**src/rtl/cond_pkg.sv**
```systemverilog
// Package for the condition logic unit: condition-code encodings, flag bit
// positions and the masked flag-write helper shared by the top level.
package cond_pkg;

    // Condition-field encodings (ARM-style mnemonics)
    localparam logic [3:0] COND_EQ = 4'h0;  // Z
    localparam logic [3:0] COND_NE = 4'h1;  // ~Z
    localparam logic [3:0] COND_CS = 4'h2;  // C
    localparam logic [3:0] COND_CC = 4'h3;  // ~C
    localparam logic [3:0] COND_MI = 4'h4;  // N
    localparam logic [3:0] COND_PL = 4'h5;  // ~N
    localparam logic [3:0] COND_VS = 4'h6;  // V
    localparam logic [3:0] COND_VC = 4'h7;  // ~V
    localparam logic [3:0] COND_HI = 4'h8;  // C & ~Z
    localparam logic [3:0] COND_LS = 4'h9;  // ~C | Z
    localparam logic [3:0] COND_GE = 4'hA;  // N == V
    localparam logic [3:0] COND_LT = 4'hB;  // N != V
    localparam logic [3:0] COND_GT = 4'hC;  // ~Z & (N == V)
    localparam logic [3:0] COND_LE = 4'hD;  // Z | (N != V)
    localparam logic [3:0] COND_AL = 4'hE;  // always
    localparam logic [3:0] COND_NV = 4'hF;  // configurable always/never

    // Bit positions inside the NZCV flag register
    localparam int N_BIT = 3;
    localparam int Z_BIT = 2;
    localparam int C_BIT = 1;
    localparam int V_BIT = 0;

    // Merge ALU flags into the current flags under the two write-enable groups:
    // flag_w[1] covers N,Z and flag_w[0] covers C,V.
    function automatic logic [3:0] apply_flag_write(
        input logic [3:0] cur_flags,
        input logic [3:0] alu_flags,
        input logic [1:0] flag_w
    );
        logic [3:0] res;
        res = cur_flags;
        if (flag_w[1]) begin
            res[N_BIT] = alu_flags[N_BIT];
            res[Z_BIT] = alu_flags[Z_BIT];
        end
        if (flag_w[0]) begin
            res[C_BIT] = alu_flags[C_BIT];
            res[V_BIT] = alu_flags[V_BIT];
        end
        return res;
    endfunction

endpackage

```
**src/rtl/cond_check.sv**
```systemverilog
// Combinational condition evaluator: decides whether a 4-bit condition field
// holds for a given NZCV flag value. NV_ALWAYS selects whether the 4'hF
// encoding means "always" (1) or "never" (0).
module cond_check #(
    parameter logic NV_ALWAYS = 1'b1
) (
    input  logic [3:0] cond_i,
    input  logic [3:0] flags_i,
    output logic       cond_ex_o
);
    import cond_pkg::*;

    logic flag_n;
    logic flag_z;
    logic flag_c;
    logic flag_v;

    assign flag_n = flags_i[N_BIT];
    assign flag_z = flags_i[Z_BIT];
    assign flag_c = flags_i[C_BIT];
    assign flag_v = flags_i[V_BIT];

    // Decode the condition field against the supplied flags
    always_comb begin
        // NOTE: combinational blocks use blocking '=' and assign a default first so no latch is inferred.
        cond_ex_o = 1'b0;
        case (cond_i)
            COND_EQ: cond_ex_o = flag_z;
            COND_NE: cond_ex_o = ~flag_z;
            COND_CS: cond_ex_o = flag_c;
            COND_CC: cond_ex_o = ~flag_c;
            COND_MI: cond_ex_o = flag_n;
            COND_PL: cond_ex_o = ~flag_n;
            COND_VS: cond_ex_o = flag_v;
            COND_VC: cond_ex_o = ~flag_v;
            COND_HI: cond_ex_o = flag_c & ~flag_z;
            COND_LS: cond_ex_o = ~flag_c | flag_z;
            COND_GE: cond_ex_o = (flag_n == flag_v);
            COND_LT: cond_ex_o = (flag_n != flag_v);
            COND_GT: cond_ex_o = ~flag_z & (flag_n == flag_v);
            COND_LE: cond_ex_o = flag_z | (flag_n != flag_v);
            COND_AL: cond_ex_o = 1'b1;
            COND_NV: cond_ex_o = NV_ALWAYS;
            default: cond_ex_o = 1'b0;
        endcase
    end

endmodule

```
**src/rtl/cond_logic_unit.sv**
```systemverilog
// Condition logic unit: owns the architectural NZCV flag register, updates it
// from the ALU under FlagW when the instruction's condition passes, and
// registers the condition-gated PCSrc/RegWrite/MemWrite towards the datapath.
// Optional feature macro: FLAG_SAVE_EN adds SaveFlags/RestoreFlags ports and a
// 4-bit shadow flag register (save, restore, or swap when both are asserted).
module cond_logic_unit #(
    parameter logic [3:0] FLAG_RST  = 4'b0000,
    parameter logic       NV_ALWAYS = 1'b1
) (
    input  logic       clk,
    input  logic       rst_n,
`ifdef FLAG_SAVE_EN
    input  logic       SaveFlags,
    input  logic       RestoreFlags,
`endif
    input  logic       Stall,
    input  logic       InValid,
    input  logic [3:0] Cond,
    input  logic [3:0] ALUFlags,
    input  logic [1:0] FlagW,
    input  logic       PCS,
    input  logic       RegW,
    input  logic       MemW,
    input  logic       NoWrite,
    output logic       CondEx,
    output logic [3:0] Flags,
    output logic       OutValid,
    output logic       PCSrc,
    output logic       RegWrite,
    output logic       MemWrite
);
    import cond_pkg::*;

    logic [3:0] flags_q;
    logic [3:0] flags_d;
    logic       out_valid_q;
    logic       out_valid_d;
    logic       pc_src_q;
    logic       pc_src_d;
    logic       reg_write_q;
    logic       reg_write_d;
    logic       mem_write_q;
    logic       mem_write_d;
    logic       cond_true;

`ifdef FLAG_SAVE_EN
    logic [3:0] shadow_q;
    logic [3:0] shadow_d;
`endif

    // Condition is judged against the stored flags only; the same-cycle ALU
    // result is never bypassed into the decision.
    cond_check #(
        .NV_ALWAYS (NV_ALWAYS)
    ) u_cond_check (
        .cond_i    (Cond),
        .flags_i   (flags_q),
        .cond_ex_o (cond_true)
    );

    assign CondEx = InValid & cond_true;

    // Next-state: flag merge for passing instructions, shadow save/restore, gated write enables
    always_comb begin
        flags_d = flags_q;
        if (CondEx) begin
            flags_d = apply_flag_write(flags_q, ALUFlags, FlagW);
        end
`ifdef FLAG_SAVE_EN
        // Save captures the pre-update flags; restore overrides any ALU update.
        // Asserting both swaps the two registers.
        shadow_d = shadow_q;
        if (SaveFlags) begin
            shadow_d = flags_q;
        end
        if (RestoreFlags) begin
            flags_d = shadow_q;
        end
`endif
        // A failed condition squashes the whole instruction, including its writes
        out_valid_d = InValid;
        pc_src_d    = PCS & CondEx;
        reg_write_d = RegW & ~NoWrite & CondEx;
        mem_write_d = MemW & CondEx;
    end

    // State registers: synchronous reset dominates, Stall freezes everything else
    always_ff @(posedge clk) begin
        // NOTE: sequential state uses non-blocking '<=' so all registers update together at the edge.
        if (!rst_n) begin
            flags_q     <= FLAG_RST;
            out_valid_q <= 1'b0;
            pc_src_q    <= 1'b0;
            reg_write_q <= 1'b0;
            mem_write_q <= 1'b0;
`ifdef FLAG_SAVE_EN
            shadow_q    <= FLAG_RST;
`endif
        end else if (!Stall) begin
            flags_q     <= flags_d;
            out_valid_q <= out_valid_d;
            pc_src_q    <= pc_src_d;
            reg_write_q <= reg_write_d;
            mem_write_q <= mem_write_d;
`ifdef FLAG_SAVE_EN
            shadow_q    <= shadow_d;
`endif
        end
    end

    assign Flags    = flags_q;
    assign OutValid = out_valid_q;
    assign PCSrc    = pc_src_q;
    assign RegWrite = reg_write_q;
    assign MemWrite = mem_write_q;

endmodule

```
**config.mk**
```make
export PLATFORM = ihp-sg13g2
export DESIGN_NAME = cond_logic_unit
export DESIGN_NICKNAME = d
export VERILOG_FILES = /design/src/rtl/cond_pkg.sv /design/src/rtl/cond_check.sv /design/src/rtl/cond_logic_unit.sv
export SDC_FILE = /design/constraint.sdc
export NUM_CORES = 1
export LEC_CHECK = 0
export ABC_CLOCK_PERIOD_IN_PS = 1200
export BUFFER_PORTS_ARGS = -buffer_cell sg13g2_buf_4
export CAP_MARGIN = 20
export CORE_AREA = 35 35 98 101
export CTS_CLUSTER_SIZE = 8
export DETAILED_ROUTE_END_ITERATION = 8
export DIE_AREA = 0 0 133 136
export SLEW_MARGIN = 20
export SYNTH_ARGS = -nofsm -noshare
export SYNTH_HDL_FRONTEND = slang
export SYNTH_HIERARCHICAL = 1
export SYNTH_SLANG_ARGS = --single-unit
```
**constraint.sdc**
```tcl
create_clock -name clk -period 1.2 [get_ports clk]
set_clock_uncertainty 0.2 [all_clocks]
set_input_delay 0.12 -clock clk [delete_from_list [all_inputs] [get_ports clk]]
set_output_delay 0.12 -clock clk [all_outputs]
set_load 0.005 [all_outputs]
```
**ihp-sg13g2_excerpts/config.mk**
```make
# From ihp-sg13g2/config.mk (excerpt)
# The design's config.mk overrides what is set with ?=.
export DONT_USE_CELLS += \
sg13g2_lgcp_1 \
sg13g2_sighold \
sg13g2_slgcp_1 \
sg13g2_dfrbp_2
export CORE_MARGIN ?= 17.5
export PLACE_DENSITY ?= 0.65
export MIN_ROUTING_LAYER    ?= Metal2
export MAX_ROUTING_LAYER    ?= Metal5
```
**ihp-sg13g2_excerpts/tech.lef**
```lef
# From ihp-sg13g2/lef/sg13g2_tech.lef (excerpt)
LAYER Metal1
  TYPE ROUTING ;
  DIRECTION HORIZONTAL ;
  PITCH 0.42 ;
  WIDTH 0.16 ;
END Metal1
LAYER Metal2
  TYPE ROUTING ;
  DIRECTION VERTICAL ;
  PITCH 0.48 ;
  WIDTH 0.20 ;
END Metal2
LAYER Metal3
  TYPE ROUTING ;
  DIRECTION HORIZONTAL ;
  PITCH 0.42 ;
  WIDTH 0.20 ;
END Metal3
LAYER Metal4
  TYPE ROUTING ;
  DIRECTION VERTICAL ;
  PITCH 0.48 ;
  WIDTH 0.20 ;
END Metal4
LAYER Metal5
  TYPE ROUTING ;
  DIRECTION HORIZONTAL ;
  PITCH 0.42 ;
  WIDTH 0.20 ;
END Metal5
# From ihp-sg13g2/lef/sg13g2_stdcell.lef (excerpt)
SITE CoreSite
  CLASS CORE ;
  SIZE 0.48 BY 3.78 ;
END CoreSite
```
**ihp-sg13g2_excerpts/setRC.tcl**
```tcl
# From ihp-sg13g2/setRC.tcl (excerpt)
# kohm/um and pF/um, for estimates until the routed wires are extracted.
set_layer_rc -layer Metal2 -resistance 2.53519E-03 -capacitance 1.69121E-04
set_layer_rc -layer Metal3 -resistance 1.54329E-03 -capacitance 1.82832E-04
set_layer_rc -layer Metal4 -resistance 6.31424E-04 -capacitance 1.66454E-04
set_layer_rc -layer Metal5 -resistance 6.84051E-04 -capacitance 8.57431E-05
set_wire_rc -signal -resistance 2.07259E-03 -capacitance 1.73072E-04
set_wire_rc -clock -resistance 2.48603E-03 -capacitance 1.44812E-04
```
**ihp-sg13g2_excerpts/cells.lib**
```liberty
/* Parts of the Liberty data used for synthesis and timing (excerpt, values as in the source). It
   holds, for a selection of cell families, the type with the most instances after synthesis of run
   1. Some cells of the worst setup path after synthesis of run 1 are included. Delay tables are
   given for some arcs of that path, cut to the rows and columns near its slews and loads. Where
   several tables fit an arc's edges, the slowest sets its delay; tables that set no delay on this
   path are left out. The other tables are samples, cut to their first index points. Everything else
   is left out. */
/* ihp-sg13g2/lib/sg13g2_stdcell_typ_1p20V_25C.lib */
library (sg13g2_stdcell_typ_1p20V_25C) {
  delay_model : table_lookup;
  capacitive_load_unit (1,pf);
  leakage_power_unit : "1pW";
  time_unit : "1ns";
  voltage_unit : "1V";
  nom_temperature : 25;
  nom_voltage : 1.2;
  operating_conditions (sg13g2_stdcell_typ_1p20V_25C) {
    process : 1;
    temperature : 25;
    voltage : 1.2;
  }
  lu_table_template (TIMING_DELAY_7x7ds1) {
    variable_1 : input_net_transition;
    variable_2 : total_output_net_capacitance;
  }
  power_lut_template (passive_POWER_7x1ds1) {
    variable_1 : input_transition_time;
  }
  cell (sg13g2_and2_1) {
    area : 9.072;
    cell_leakage_power : 137.61;
    pin (X) {
      direction : "output";
      function : "(A*B)";
      max_capacitance : 0.3;
      timing () {
        related_pin : "B";
        timing_sense : positive_unate;
        timing_type : combinational;
        cell_rise (TIMING_DELAY_7x7ds1) {
          index_1 ("0.0186, 0.0966");
          index_2 ("0.001, 0.0234");
          values ( \
            "0.0708644, 0.139707", \
            "0.101782, 0.171414" \
          );
        }
      }
    }
    pin (A) {
      direction : "input";
      capacitance : 0.00254256;
      rise_capacitance : 0.00254437;
      fall_capacitance : 0.00254074;
    }
    pin (B) {
      direction : "input";
      capacitance : 0.00253612;
      rise_capacitance : 0.0025895;
      fall_capacitance : 0.00248274;
    }
  }
  cell (sg13g2_dfrbpq_1) {
    area : 48.9888;
    cell_leakage_power : 510.516;
    pin (Q) {
      direction : "output";
      function : "IQ";
      max_capacitance : 0.3;
      timing () {
        related_pin : "CLK";
        timing_sense : non_unate;
        timing_type : rising_edge;
        cell_rise (TIMING_DELAY_7x7ds1) {
          index_1 ("0.0186, 0.0966");
          index_2 ("0.001, 0.0234");
          values ( \
            "0.156312, 0.221556", \
            "0.193883, 0.259702" \
          );
        }
      }
    }
    pin (CLK) {
      direction : "input";
      capacitance : 0.00276968;
      rise_capacitance : 0.00296935;
      fall_capacitance : 0.00253673;
      internal_power () {
        rise_power (passive_POWER_7x1ds1) {
          index_1 ("0.0186, 0.0966, 0.174");
          values ( \
            "0.0110468, 0.0106605, 0.0106869" \
          );
        }
      }
    }
    pin (D) {
      direction : "input";
      capacitance : 0.00141962;
      rise_capacitance : 0.00140953;
      fall_capacitance : 0.00142972;
    }
    pin (RESET_B) {
      direction : "input";
      capacitance : 0.00508666;
      rise_capacitance : 0.00509659;
      fall_capacitance : 0.00507838;
    }
    ff (IQ,IQN) {
      clear : "RESET_B'";
      clocked_on : "CLK";
      next_state : "D";
    }
  }
  cell (sg13g2_mux2_1) {
    area : 18.144;
    cell_leakage_power : 246.339;
    pin (X) {
      direction : "output";
      function : "(!S*A0)+(S*A1)";
      max_capacitance : 0.3;
      timing () {
        related_pin : "A1";
        timing_sense : positive_unate;
        timing_type : combinational;
        cell_rise (TIMING_DELAY_7x7ds1) {
          index_1 ("0.0186, 0.0966, 0.174");
          index_2 ("0.001, 0.0234");
          values ( \
            "0.0739772, 0.147182", \
            "0.10688, 0.181721", \
            "0.128941, 0.206308" \
          );
        }
      }
    }
    pin (A0) {
      direction : "input";
      capacitance : 0.00278055;
      rise_capacitance : 0.00282301;
      fall_capacitance : 0.00273808;
    }
    pin (A1) {
      direction : "input";
      capacitance : 0.00288461;
      rise_capacitance : 0.0029269;
      fall_capacitance : 0.00284232;
    }
    pin (S) {
      direction : "input";
      capacitance : 0.00505031;
      rise_capacitance : 0.00509659;
      fall_capacitance : 0.00500403;
    }
  }
  cell (sg13g2_nand4_1) {
    area : 10.8864;
    pin (Y) {
      direction : "output";
      function : "!(A*B*C*D)";
      max_capacitance : 0.3;
      timing () {
        related_pin : "C";
        timing_sense : negative_unate;
        timing_type : combinational;
        cell_fall (TIMING_DELAY_7x7ds1) {
          index_1 ("0.0186, 0.0966");
          index_2 ("0.001, 0.0234, 0.039");
          values ( \
            "0.0791897, 0.257114, 0.379621", \
            "0.10484, 0.287102, 0.410026" \
          );
        }
      }
    }
    pin (A) {
      direction : "input";
      capacitance : 0.00287103;
      rise_capacitance : 0.00290247;
      fall_capacitance : 0.00283958;
    }
    pin (B) {
      direction : "input";
      capacitance : 0.00301034;
      rise_capacitance : 0.00310698;
      fall_capacitance : 0.00291369;
    }
    pin (C) {
      direction : "input";
      capacitance : 0.00302907;
      rise_capacitance : 0.00313842;
      fall_capacitance : 0.00291972;
    }
    pin (D) {
      direction : "input";
      capacitance : 0.00299934;
      rise_capacitance : 0.00312127;
      fall_capacitance : 0.00287742;
    }
  }
  cell (sg13g2_nor2b_1) {
    area : 9.072;
    cell_leakage_power : 130.258;
    pin (Y) {
      direction : "output";
      function : "!(A+!B_N)";
      max_capacitance : 0.3;
    }
    pin (A) {
      direction : "input";
      capacitance : 0.00292348;
      rise_capacitance : 0.00299738;
      fall_capacitance : 0.00284958;
    }
    pin (B_N) {
      direction : "input";
      capacitance : 0.00226593;
      rise_capacitance : 0.00229613;
      fall_capacitance : 0.00223574;
    }
  }
  cell (sg13g2_or3_1) {
    area : 12.7008;
    pin (X) {
      direction : "output";
      function : "(A+B+C)";
      max_capacitance : 0.3;
      timing () {
        related_pin : "B";
        timing_sense : positive_unate;
        timing_type : combinational;
        cell_rise (TIMING_DELAY_7x7ds1) {
          index_1 ("0.0186, 0.0966, 0.174");
          index_2 ("0.001, 0.0234");
          values ( \
            "0.0619402, 0.128653", \
            "0.100845, 0.168181", \
            "0.126526, 0.195142" \
          );
        }
      }
    }
    pin (A) {
      direction : "input";
      capacitance : 0.00259423;
      rise_capacitance : 0.00260481;
      fall_capacitance : 0.00258366;
    }
    pin (B) {
      direction : "input";
      capacitance : 0.00252763;
      rise_capacitance : 0.00256438;
      fall_capacitance : 0.00249088;
    }
    pin (C) {
      direction : "input";
      capacitance : 0.00240308;
      rise_capacitance : 0.00249939;
      fall_capacitance : 0.00230678;
    }
  }
  cell (sg13g2_xor2_1) {
    area : 14.5152;
    pin (X) {
      direction : "output";
      function : "(A^B)";
      max_capacitance : 0.3;
      timing () {
        related_pin : "A";
        timing_sense : positive_unate;
        timing_type : combinational;
        when : "!B";
        cell_rise (TIMING_DELAY_7x7ds1) {
          index_1 ("0.0186, 0.0966, 0.174");
          index_2 ("0.001, 0.0234");
          values ( \
            "0.0718354, 0.20564", \
            "0.108702, 0.241829", \
            "0.133612, 0.266107" \
          );
        }
      }
    }
    pin (A) {
      direction : "input";
      capacitance : 0.00574527;
      rise_capacitance : 0.00581365;
      fall_capacitance : 0.00567688;
    }
    pin (B) {
      direction : "input";
      capacitance : 0.00513561;
      rise_capacitance : 0.00521677;
      fall_capacitance : 0.00505445;
    }
  }
}
```
Use of the excerpt's cells after synthesis of run 1
{"cell_type": "and2_1", "n": 9, "area_um2": 81.6}
{"cell_type": "dfrbpq_1", "n": 8, "area_um2": 391.9}
{"cell_type": "mux2_1", "n": 7, "area_um2": 127.0}
{"cell_type": "nor2b_1", "n": 7, "area_um2": 63.5}
{"cell_type": "xor2_1", "n": 1, "area_um2": 14.5}
{"cell_type": "or3_1", "n": 1, "area_um2": 12.7}
{"cell_type": "nand4_1", "n": 1, "area_um2": 10.9}
{"cell_type": "types not in the excerpt (15)", "n": 27, "area_um2": 252.1}
{"cell_type": "total", "n": 61, "area_um2": 954.3}

Worst setup path after synthesis of run 1, arc by arc
OpenSTA, ideal clock, no wires.
{"block": "synth_path_start", "path_type": "flip-flop to flip-flop", "launch_clk_at_ns": 0.0000}
{"cell_type": "dfrbpq_1", "arc": "CLK -> Q", "edge_in_out": "rise -> rise", "in_slew_ns": 0.0000, "load_pF": 0.0162, "cell_delay_ns": 0.1915}
{"cell_type": "xor2_1", "arc": "A -> X", "edge_in_out": "rise -> rise", "in_slew_ns": 0.0754, "load_pF": 0.0090, "cell_delay_ns": 0.1464}
{"cell_type": "mux2_1", "arc": "A1 -> X", "edge_in_out": "rise -> rise", "in_slew_ns": 0.1048, "load_pF": 0.0061, "cell_delay_ns": 0.1263}
{"cell_type": "or3_1", "arc": "B -> X", "edge_in_out": "rise -> rise", "in_slew_ns": 0.0464, "load_pF": 0.0026, "cell_delay_ns": 0.0804}
{"cell_type": "and4_1", "arc": "D -> X", "edge_in_out": "rise -> rise", "in_slew_ns": 0.0248, "load_pF": 0.0084, "cell_delay_ns": 0.1693}
{"cell_type": "and2_1", "arc": "B -> X", "edge_in_out": "rise -> rise", "in_slew_ns": 0.0597, "load_pF": 0.0145, "cell_delay_ns": 0.1289}
{"cell_type": "nand4_1", "arc": "C -> Y", "edge_in_out": "rise -> fall", "in_slew_ns": 0.0713, "load_pF": 0.0028, "cell_delay_ns": 0.1114}
{"cell_type": "nand2_1", "arc": "A -> Y", "edge_in_out": "fall -> rise", "in_slew_ns": 0.0735, "load_pF": 0.0014, "cell_delay_ns": 0.0390}
{"block": "synth_path_end", "t_arrival_ns": 0.9932, "t_required_ns": 0.8817, "setup_slack_ns": -0.1114}

==> results of run 1 <==
-- worst max-delay path: stages (launching register included) --
cell	delay, ns
dfrbpq_2	0.20
xor2_1	0.11
mux2_1	0.14
o21ai_1	0.09
and4_1	0.16
and2_2	0.13
buf_4	0.10
-- state kept, by name, indices dropped and copies added (netlist names) --
| name | cells |
|---|---|
| Flags | 4 |
| MemWrite | 1 |
| OutValid | 1 |
| PCSrc | 1 |
| RegWrite | 1 |
-- cells by family after synthesis --
logic type             share of synthesized area, %
buffers and inverters                          3.04
AO/OA/AOI/OAI                                  5.31
multiplexers                                   13.3
flip-flops                                     41.1
XOR/XNOR                                       4.56
other                                         0.761
AND/OR/NAND/NOR                                31.9
-- per-layer routing --
metal   up-vias  wire (um)  track usage [%]
Metal5        -          0                0
Metal1      310          -                -
Metal3        4       1690             4.75
Metal4        0         12                0
Metal2      218       1080             3.83
-- worst min-delay path by stage --
stage / to / slack (ns)
2_1_floorplan: RegWrite / 0.02
3_5_place_dp: RegWrite / 0.09
3_3_place_gp: RegWrite / 0.09
4_1_cts: PCSrc / 0.01
6_report: PCSrc / 0.02
5_1_grt: PCSrc / 0.008
-- synthesized netlist by cell type (2+ instances only) --
| cell type | instances |
|---|---|
| a22oi_1 | 3 |
| and2_1 | 9 |
| dfrbpq_1 | 8 |
| inv_1 | 4 |
| mux2_1 | 7 |
| nand2_1 | 2 |
| nand3_1 | 4 |
| nor2_1 | 3 |
| nor2b_1 | 7 |
| xnor2_1 | 2 |
-- where the power goes --
group | switching [W] | internal (W)
logic | 0.0000440 | 0.0000838
registers | 0.00000358 | 0.000371
clock network | 0.0000536 | 0.0000493
-- through the flow --
stage	power, W	instance area, um^2
after floorplan	0.000426	1010
after global placement	0.000488	1450
after detailed placement	0.000490	1450
after CTS	0.000613	1580
after global routing	0.000632	1580
final	0.000605	1580
-- layout make-up --
type | instances | area (um^2) | share of cell area, %
timing repair buffer | 43 | 553 | 34.9
inverter | 4 | 21.8 | 1.37
clock buffer | 3 | 27.2 | 1.72
sequential | 8 | 396 | 25.0
tie | 8 | 58.1 | 3.67
multi-input combinational | 47 | 528 | 33.3
-- what timing repair did --
item	in CTS	in global routing
hold endpoints to repair	4	0
pin swaps	5	1
resized for setup	1	0
hold buffers	4	0
setup buffers	3	0
endpoints found under the setup margin	8	8
==> impl_metrics.json, run 1 <==
{
  "min_from": "PCS",
  "drc": 0,
  "crit_arrival_ns": 1.09,
  "reg2reg_depth": 7,
  "cts.path.max_buffers": 2,
  "place_inst": 103,
  "finalSetupViolations": 8,
  "period_share_pct": 117,
  "die_h_um": 136,
  "nWellTaps": 0,
  "finalWeightedCongestion": 0.541,
  "worstSetupEndpointType": "primary output",
  "min_path_type": "input port to flip-flop",
  "drt-wirelength-per-cell_um": 24.5,
  "fmax_ghz": 0.711,
  "critPathLaunch": "Flags[3]",
  "final_cells": 113,
  "final_cell_mix": "26 x buf_4, 12 x buf_1, 8 x tiehi, 8 x and2_1",
  "synth_area_leaders": "dfrbpq_1 41%, mux2_1 13%, and2_1 8.6%, nor2b_1 6.7%, nand3_1 3.8%",
  "ys_types": 22,
  "post-place-ws_ns": -0.174,
  "dp_hpwl_um": 2400,
  "maxSlewViolCount": 0,
  "grt.total_usage_pct": 2.18,
  "num_antenna_cells": 0,
  "violations": "negative setup slack",
  "start_util_pct": 25.1,
  "crit_fanout": 4,
  "period_needed_ns": 1.41,
  "fillers": 240,
  "cts_tree": "built",
  "final_common_cell": "buf_4",
  "crit_required_ns": 0.88,
  "ys_seq_elements": 8,
  "clk_pin_slew_ns": 0.05,
  "final_util_pct": 41.7,
  "fin_nets": 133,
  "reg2reg_from": "Flags[3]",
  "ys_seq_area_share_pct": 41.1,
  "drt_iter0_drc": 9,
  "fin_ws_ns": -0.206,
  "rsz0062_at_grt": "true",
  "drt_pass1_iterations": 3,
  "cts_root_buf": "buf_2",
  "crit_path_end": "CondEx",
  "antenna_left": 0,
  "port_buffers": 26,
  "numCtsBuffers": 3,
  "vdd_drop_max_mv": 3.07,
  "setup-tns-final_ns": -1.37,
  "netlist_instances": 61,
  "grt_pass1_wl_um": 4130,
  "cts_sinks": 8,
  "drv_fanout": 0,
  "die-width_um": 133,
  "cts.htree.levels": 1,
  "grt_pass1_vias": 588,
  "ys_dominant_reg_cell": "dfrbpq_1",
  "yosys.area.top_type_share_pct": 41.1,
  "critPathKind": "flip-flop to primary output",
  "postSynthAreaPerCell_um2": 15.6,
  "hold_viol": 0,
  "rrSetupSlack_ns": -0.19,
  "synthesis.area_um2": 954,
  "power_leakage_nw": 151,
  "yosysWarningCount": 4,
  "core-area_um2": 3800,
  "reg2reg_to": "Flags[1]",
  "drive_above_1_share_pct": 31.0,
  "area_growth_pct": 66.0,
  "vias": 532,
  "slew_headroom_pct": 95.2,
  "drt_wl_total_um": 2770,
  "hold_slack_ns": 0.0223,
  "hold_depth": 4,
  "max_cap_violations": 0,
  "die_area_um2": 18100,
  "grt_max_degree": 9,
  "status": "finished with violations",
  "clock_latency_ns": 0.15,
  "power_density_nw_per_um2": 382,
  "synth_area_leader_cell": "dfrbpq_1",
  "row_count": 16,
  "antenna_found_initial": 0,
  "vias_per_cell": 4.71,
  "tightestPinTransition_ns": 0.121,
  "io_pins": 27,
  "start_kind": "flip-flop",
  "grt_remaining_overflow": 0
}
Power figures use the tool's default switching activity.
==> run 2: changes to the inputs <==
--- a/config.mk
+++ b/config.mk
@@ -13,4 +13,5 @@
 export DETAILED_ROUTE_END_ITERATION = 8
 export DIE_AREA = 0 0 133 136
+export RECOVER_POWER = 100
 export SLEW_MARGIN = 20
 export SYNTH_ARGS = -nofsm -noshare
==> constraint.sdc (replaced) <==
create_clock -name clk -period 1.2 [get_ports clk]
set_clock_uncertainty 0.2 [all_clocks]
set_input_delay 0.18 -clock clk [delete_from_list [all_inputs] [get_ports clk]]
set_output_delay 0.18 -clock clk [all_outputs]
set_load 0.005 [all_outputs]
==> run 2 against run 1 <==
The run still ends with negative setup slack unresolved. Count of clock-buffer cells in the layout did not move. Global-route usage rose by 0.055 points. Sequential power is essentially flat. Via count up 2.1%. Setup slack got worse by 0.063 ns. Cell count down 0.88%. Utilization fell by 1.2 points. Critical path type unchanged. Largest cell class is now multi-input gates.
==> impl_metrics.json, run 2 (synthesis gave the netlist of run 1 again) <==
{
  "slew_headroom_pct": 94.3,
  "clk_pin_slew_ns": 0.05,
  "reg2reg_depth": 7,
  "power_leakage_nw": 151,
  "fin_ws_ns": -0.269,
  "final_cell_mix": "18 x buf_4, 16 x buf_1, 8 x tiehi, 8 x and2_1",
  "port_buffers": 26,
  "drv_fanout": 0,
  "hold_viol": 0,
  "fin_nets": 132,
  "dp_hpwl_um": 2490,
  "cts_tree": "built",
  "crit_arrival_ns": 1.09,
  "violations": "negative setup slack",
  "drt_wl_total_um": 2910,
  "drc": 0,
  "status": "finished with violations",
  "grt.total_usage_pct": 2.24,
  "power_density_nw_per_um2": 393,
  "crit_fanout": 3,
  "crit_required_ns": 0.82,
  "num_antenna_cells": 0,
  "maxSlewViolCount": 0,
  "worstSetupEndpointType": "primary output",
  "antenna_left": 0,
  "fmax_ghz": 0.681,
  "whs_endpoint": "RegWrite",
  "vdd_drop_max_mv": 2.29,
  "final_util_pct": 40.4,
  "drt_iter0_drc": 14,
  "cts.htree.levels": 1,
  "vias": 543,
  "reg2reg_from": "Flags[0]",
  "max_cap_violations": 0,
  "setup-tns-final_ns": -1.83,
  "critPathKind": "flip-flop to primary output",
  "die_h_um": 136,
  "final_common_cell": "buf_4",
  "grt_pass1_wl_um": 4240,
  "die-width_um": 133,
  "tightestPinTransition_ns": 0.143,
  "largest_register_ff_count": 4,
  "grt_pass1_vias": 623,
  "rrSetupSlack_ns": -0.25,
  "rsz0062_at_grt": "true",
  "antenna_found_initial": 0,
  "numCtsBuffers": 3,
  "hold_depth": 3,
  "start_util_pct": 25.1,
  "min_from": "Stall",
  "drive_above_1_share_pct": 24.1,
  "reg2reg_to": "Flags[3]",
  "grt_remaining_overflow": 0,
  "drt-wirelength-per-cell_um": 26.0,
  "min_path_type": "input port to flip-flop",
  "drt_pass1_iterations": 4,
  "die_area_um2": 18100,
  "finalSetupViolations": 8,
  "cts_root_buf": "buf_2",
  "period_needed_ns": 1.47,
  "finalWeightedCongestion": 0.536,
  "vias_per_cell": 4.85,
  "nWellTaps": 0,
  "power_w": 0.000604,
  "period_share_pct": 122,
  "area_growth_pct": 61.0,
  "io_pins": 27,
  "cts.path.max_buffers": 2,
  "cts_sinks": 8,
  "core-area_um2": 3800,
  "row_count": 16,
  "clock_latency_ns": 0.16,
  "grt_max_degree": 9,
  "start_kind": "flip-flop"
}
==> run 2: power by group <==
| group | total (W) | switching [W] | internal, W |
|---|---|---|---|
| clock network | 0.000110 | 0.0000600 | 0.0000495 |
| logic | 0.000121 | 0.0000444 | 0.0000763 |
| registers | 0.000374 | 0.00000322 | 0.000371 |
| total | 0.000604 | 0.000108 | 0.000496 |
==> run 2: worst max path at each step <==
stage	startpoint	end	slack [ns]	cells after the start
final	Flags[0]	CondEx	-0.27	6
after global routing	Flags[0]	CondEx	-0.33	6
after CTS	Flags[0]	CondEx	-0.28	6
after detailed placement	Cond[1]	Flags[3]	-0.27	7
after global placement	Cond[1]	Flags[1]	-0.21	7
after floorplan	Flags[0]	Flags[1]	-0.08	6
==> run 2: cell type report <==
cell class | count | area (um^2)
multi-input cells | 47 | 528
fillers | 246 | 2270
flip-flops and latches | 8 | 396
inverters | 4 | 21.8
clock buffers | 3 | 27.2
tie cells | 8 | 58.1
repair buffers | 42 | 506
==> run 2: timing repair <==
item,in CTS,in global routing
setup buffers,3,0
cloned,0,0
resized for setup,1,0
hold buffers,2,0
setup endpoints to repair,8,8
pin swaps,5,4
endpoints found under the hold margin,3,0
==> run 2: worst max-delay path: stages (launching register included) <==
cell and delay, ns:
dfrbpq_2 0.20, mux2_1 0.13, xnor2_1 0.10, a22oi_1 0.11, and4_1 0.19, and2_2 0.12
buf_8 0.07
==> run 2: routing by layer <==
metal	track usage (%)	routed length, um	vias up
Metal2	4.01	1130	233
Metal5	0	0	-
Metal3	4.81	1760	4
Metal4	0	18	0
Metal1	-	-	306
==> run 2: through the flow <==
step / setup slack (ns) / instance area [um^2] / instances / hold WS (ns)
global route: -0.329 / 1540 / 112 / 0.00548
detailed placement: -0.273 / 1460 / 104 / 0.102
floorplan: -0.0834 / 1010 / 68 / 0.0802
finish: -0.269 / 1540 / 112 / 0.0161
global placement: -0.214 / 1460 / 104 / 0.0930
CTS: -0.281 / 1550 / 112 / 0.0136
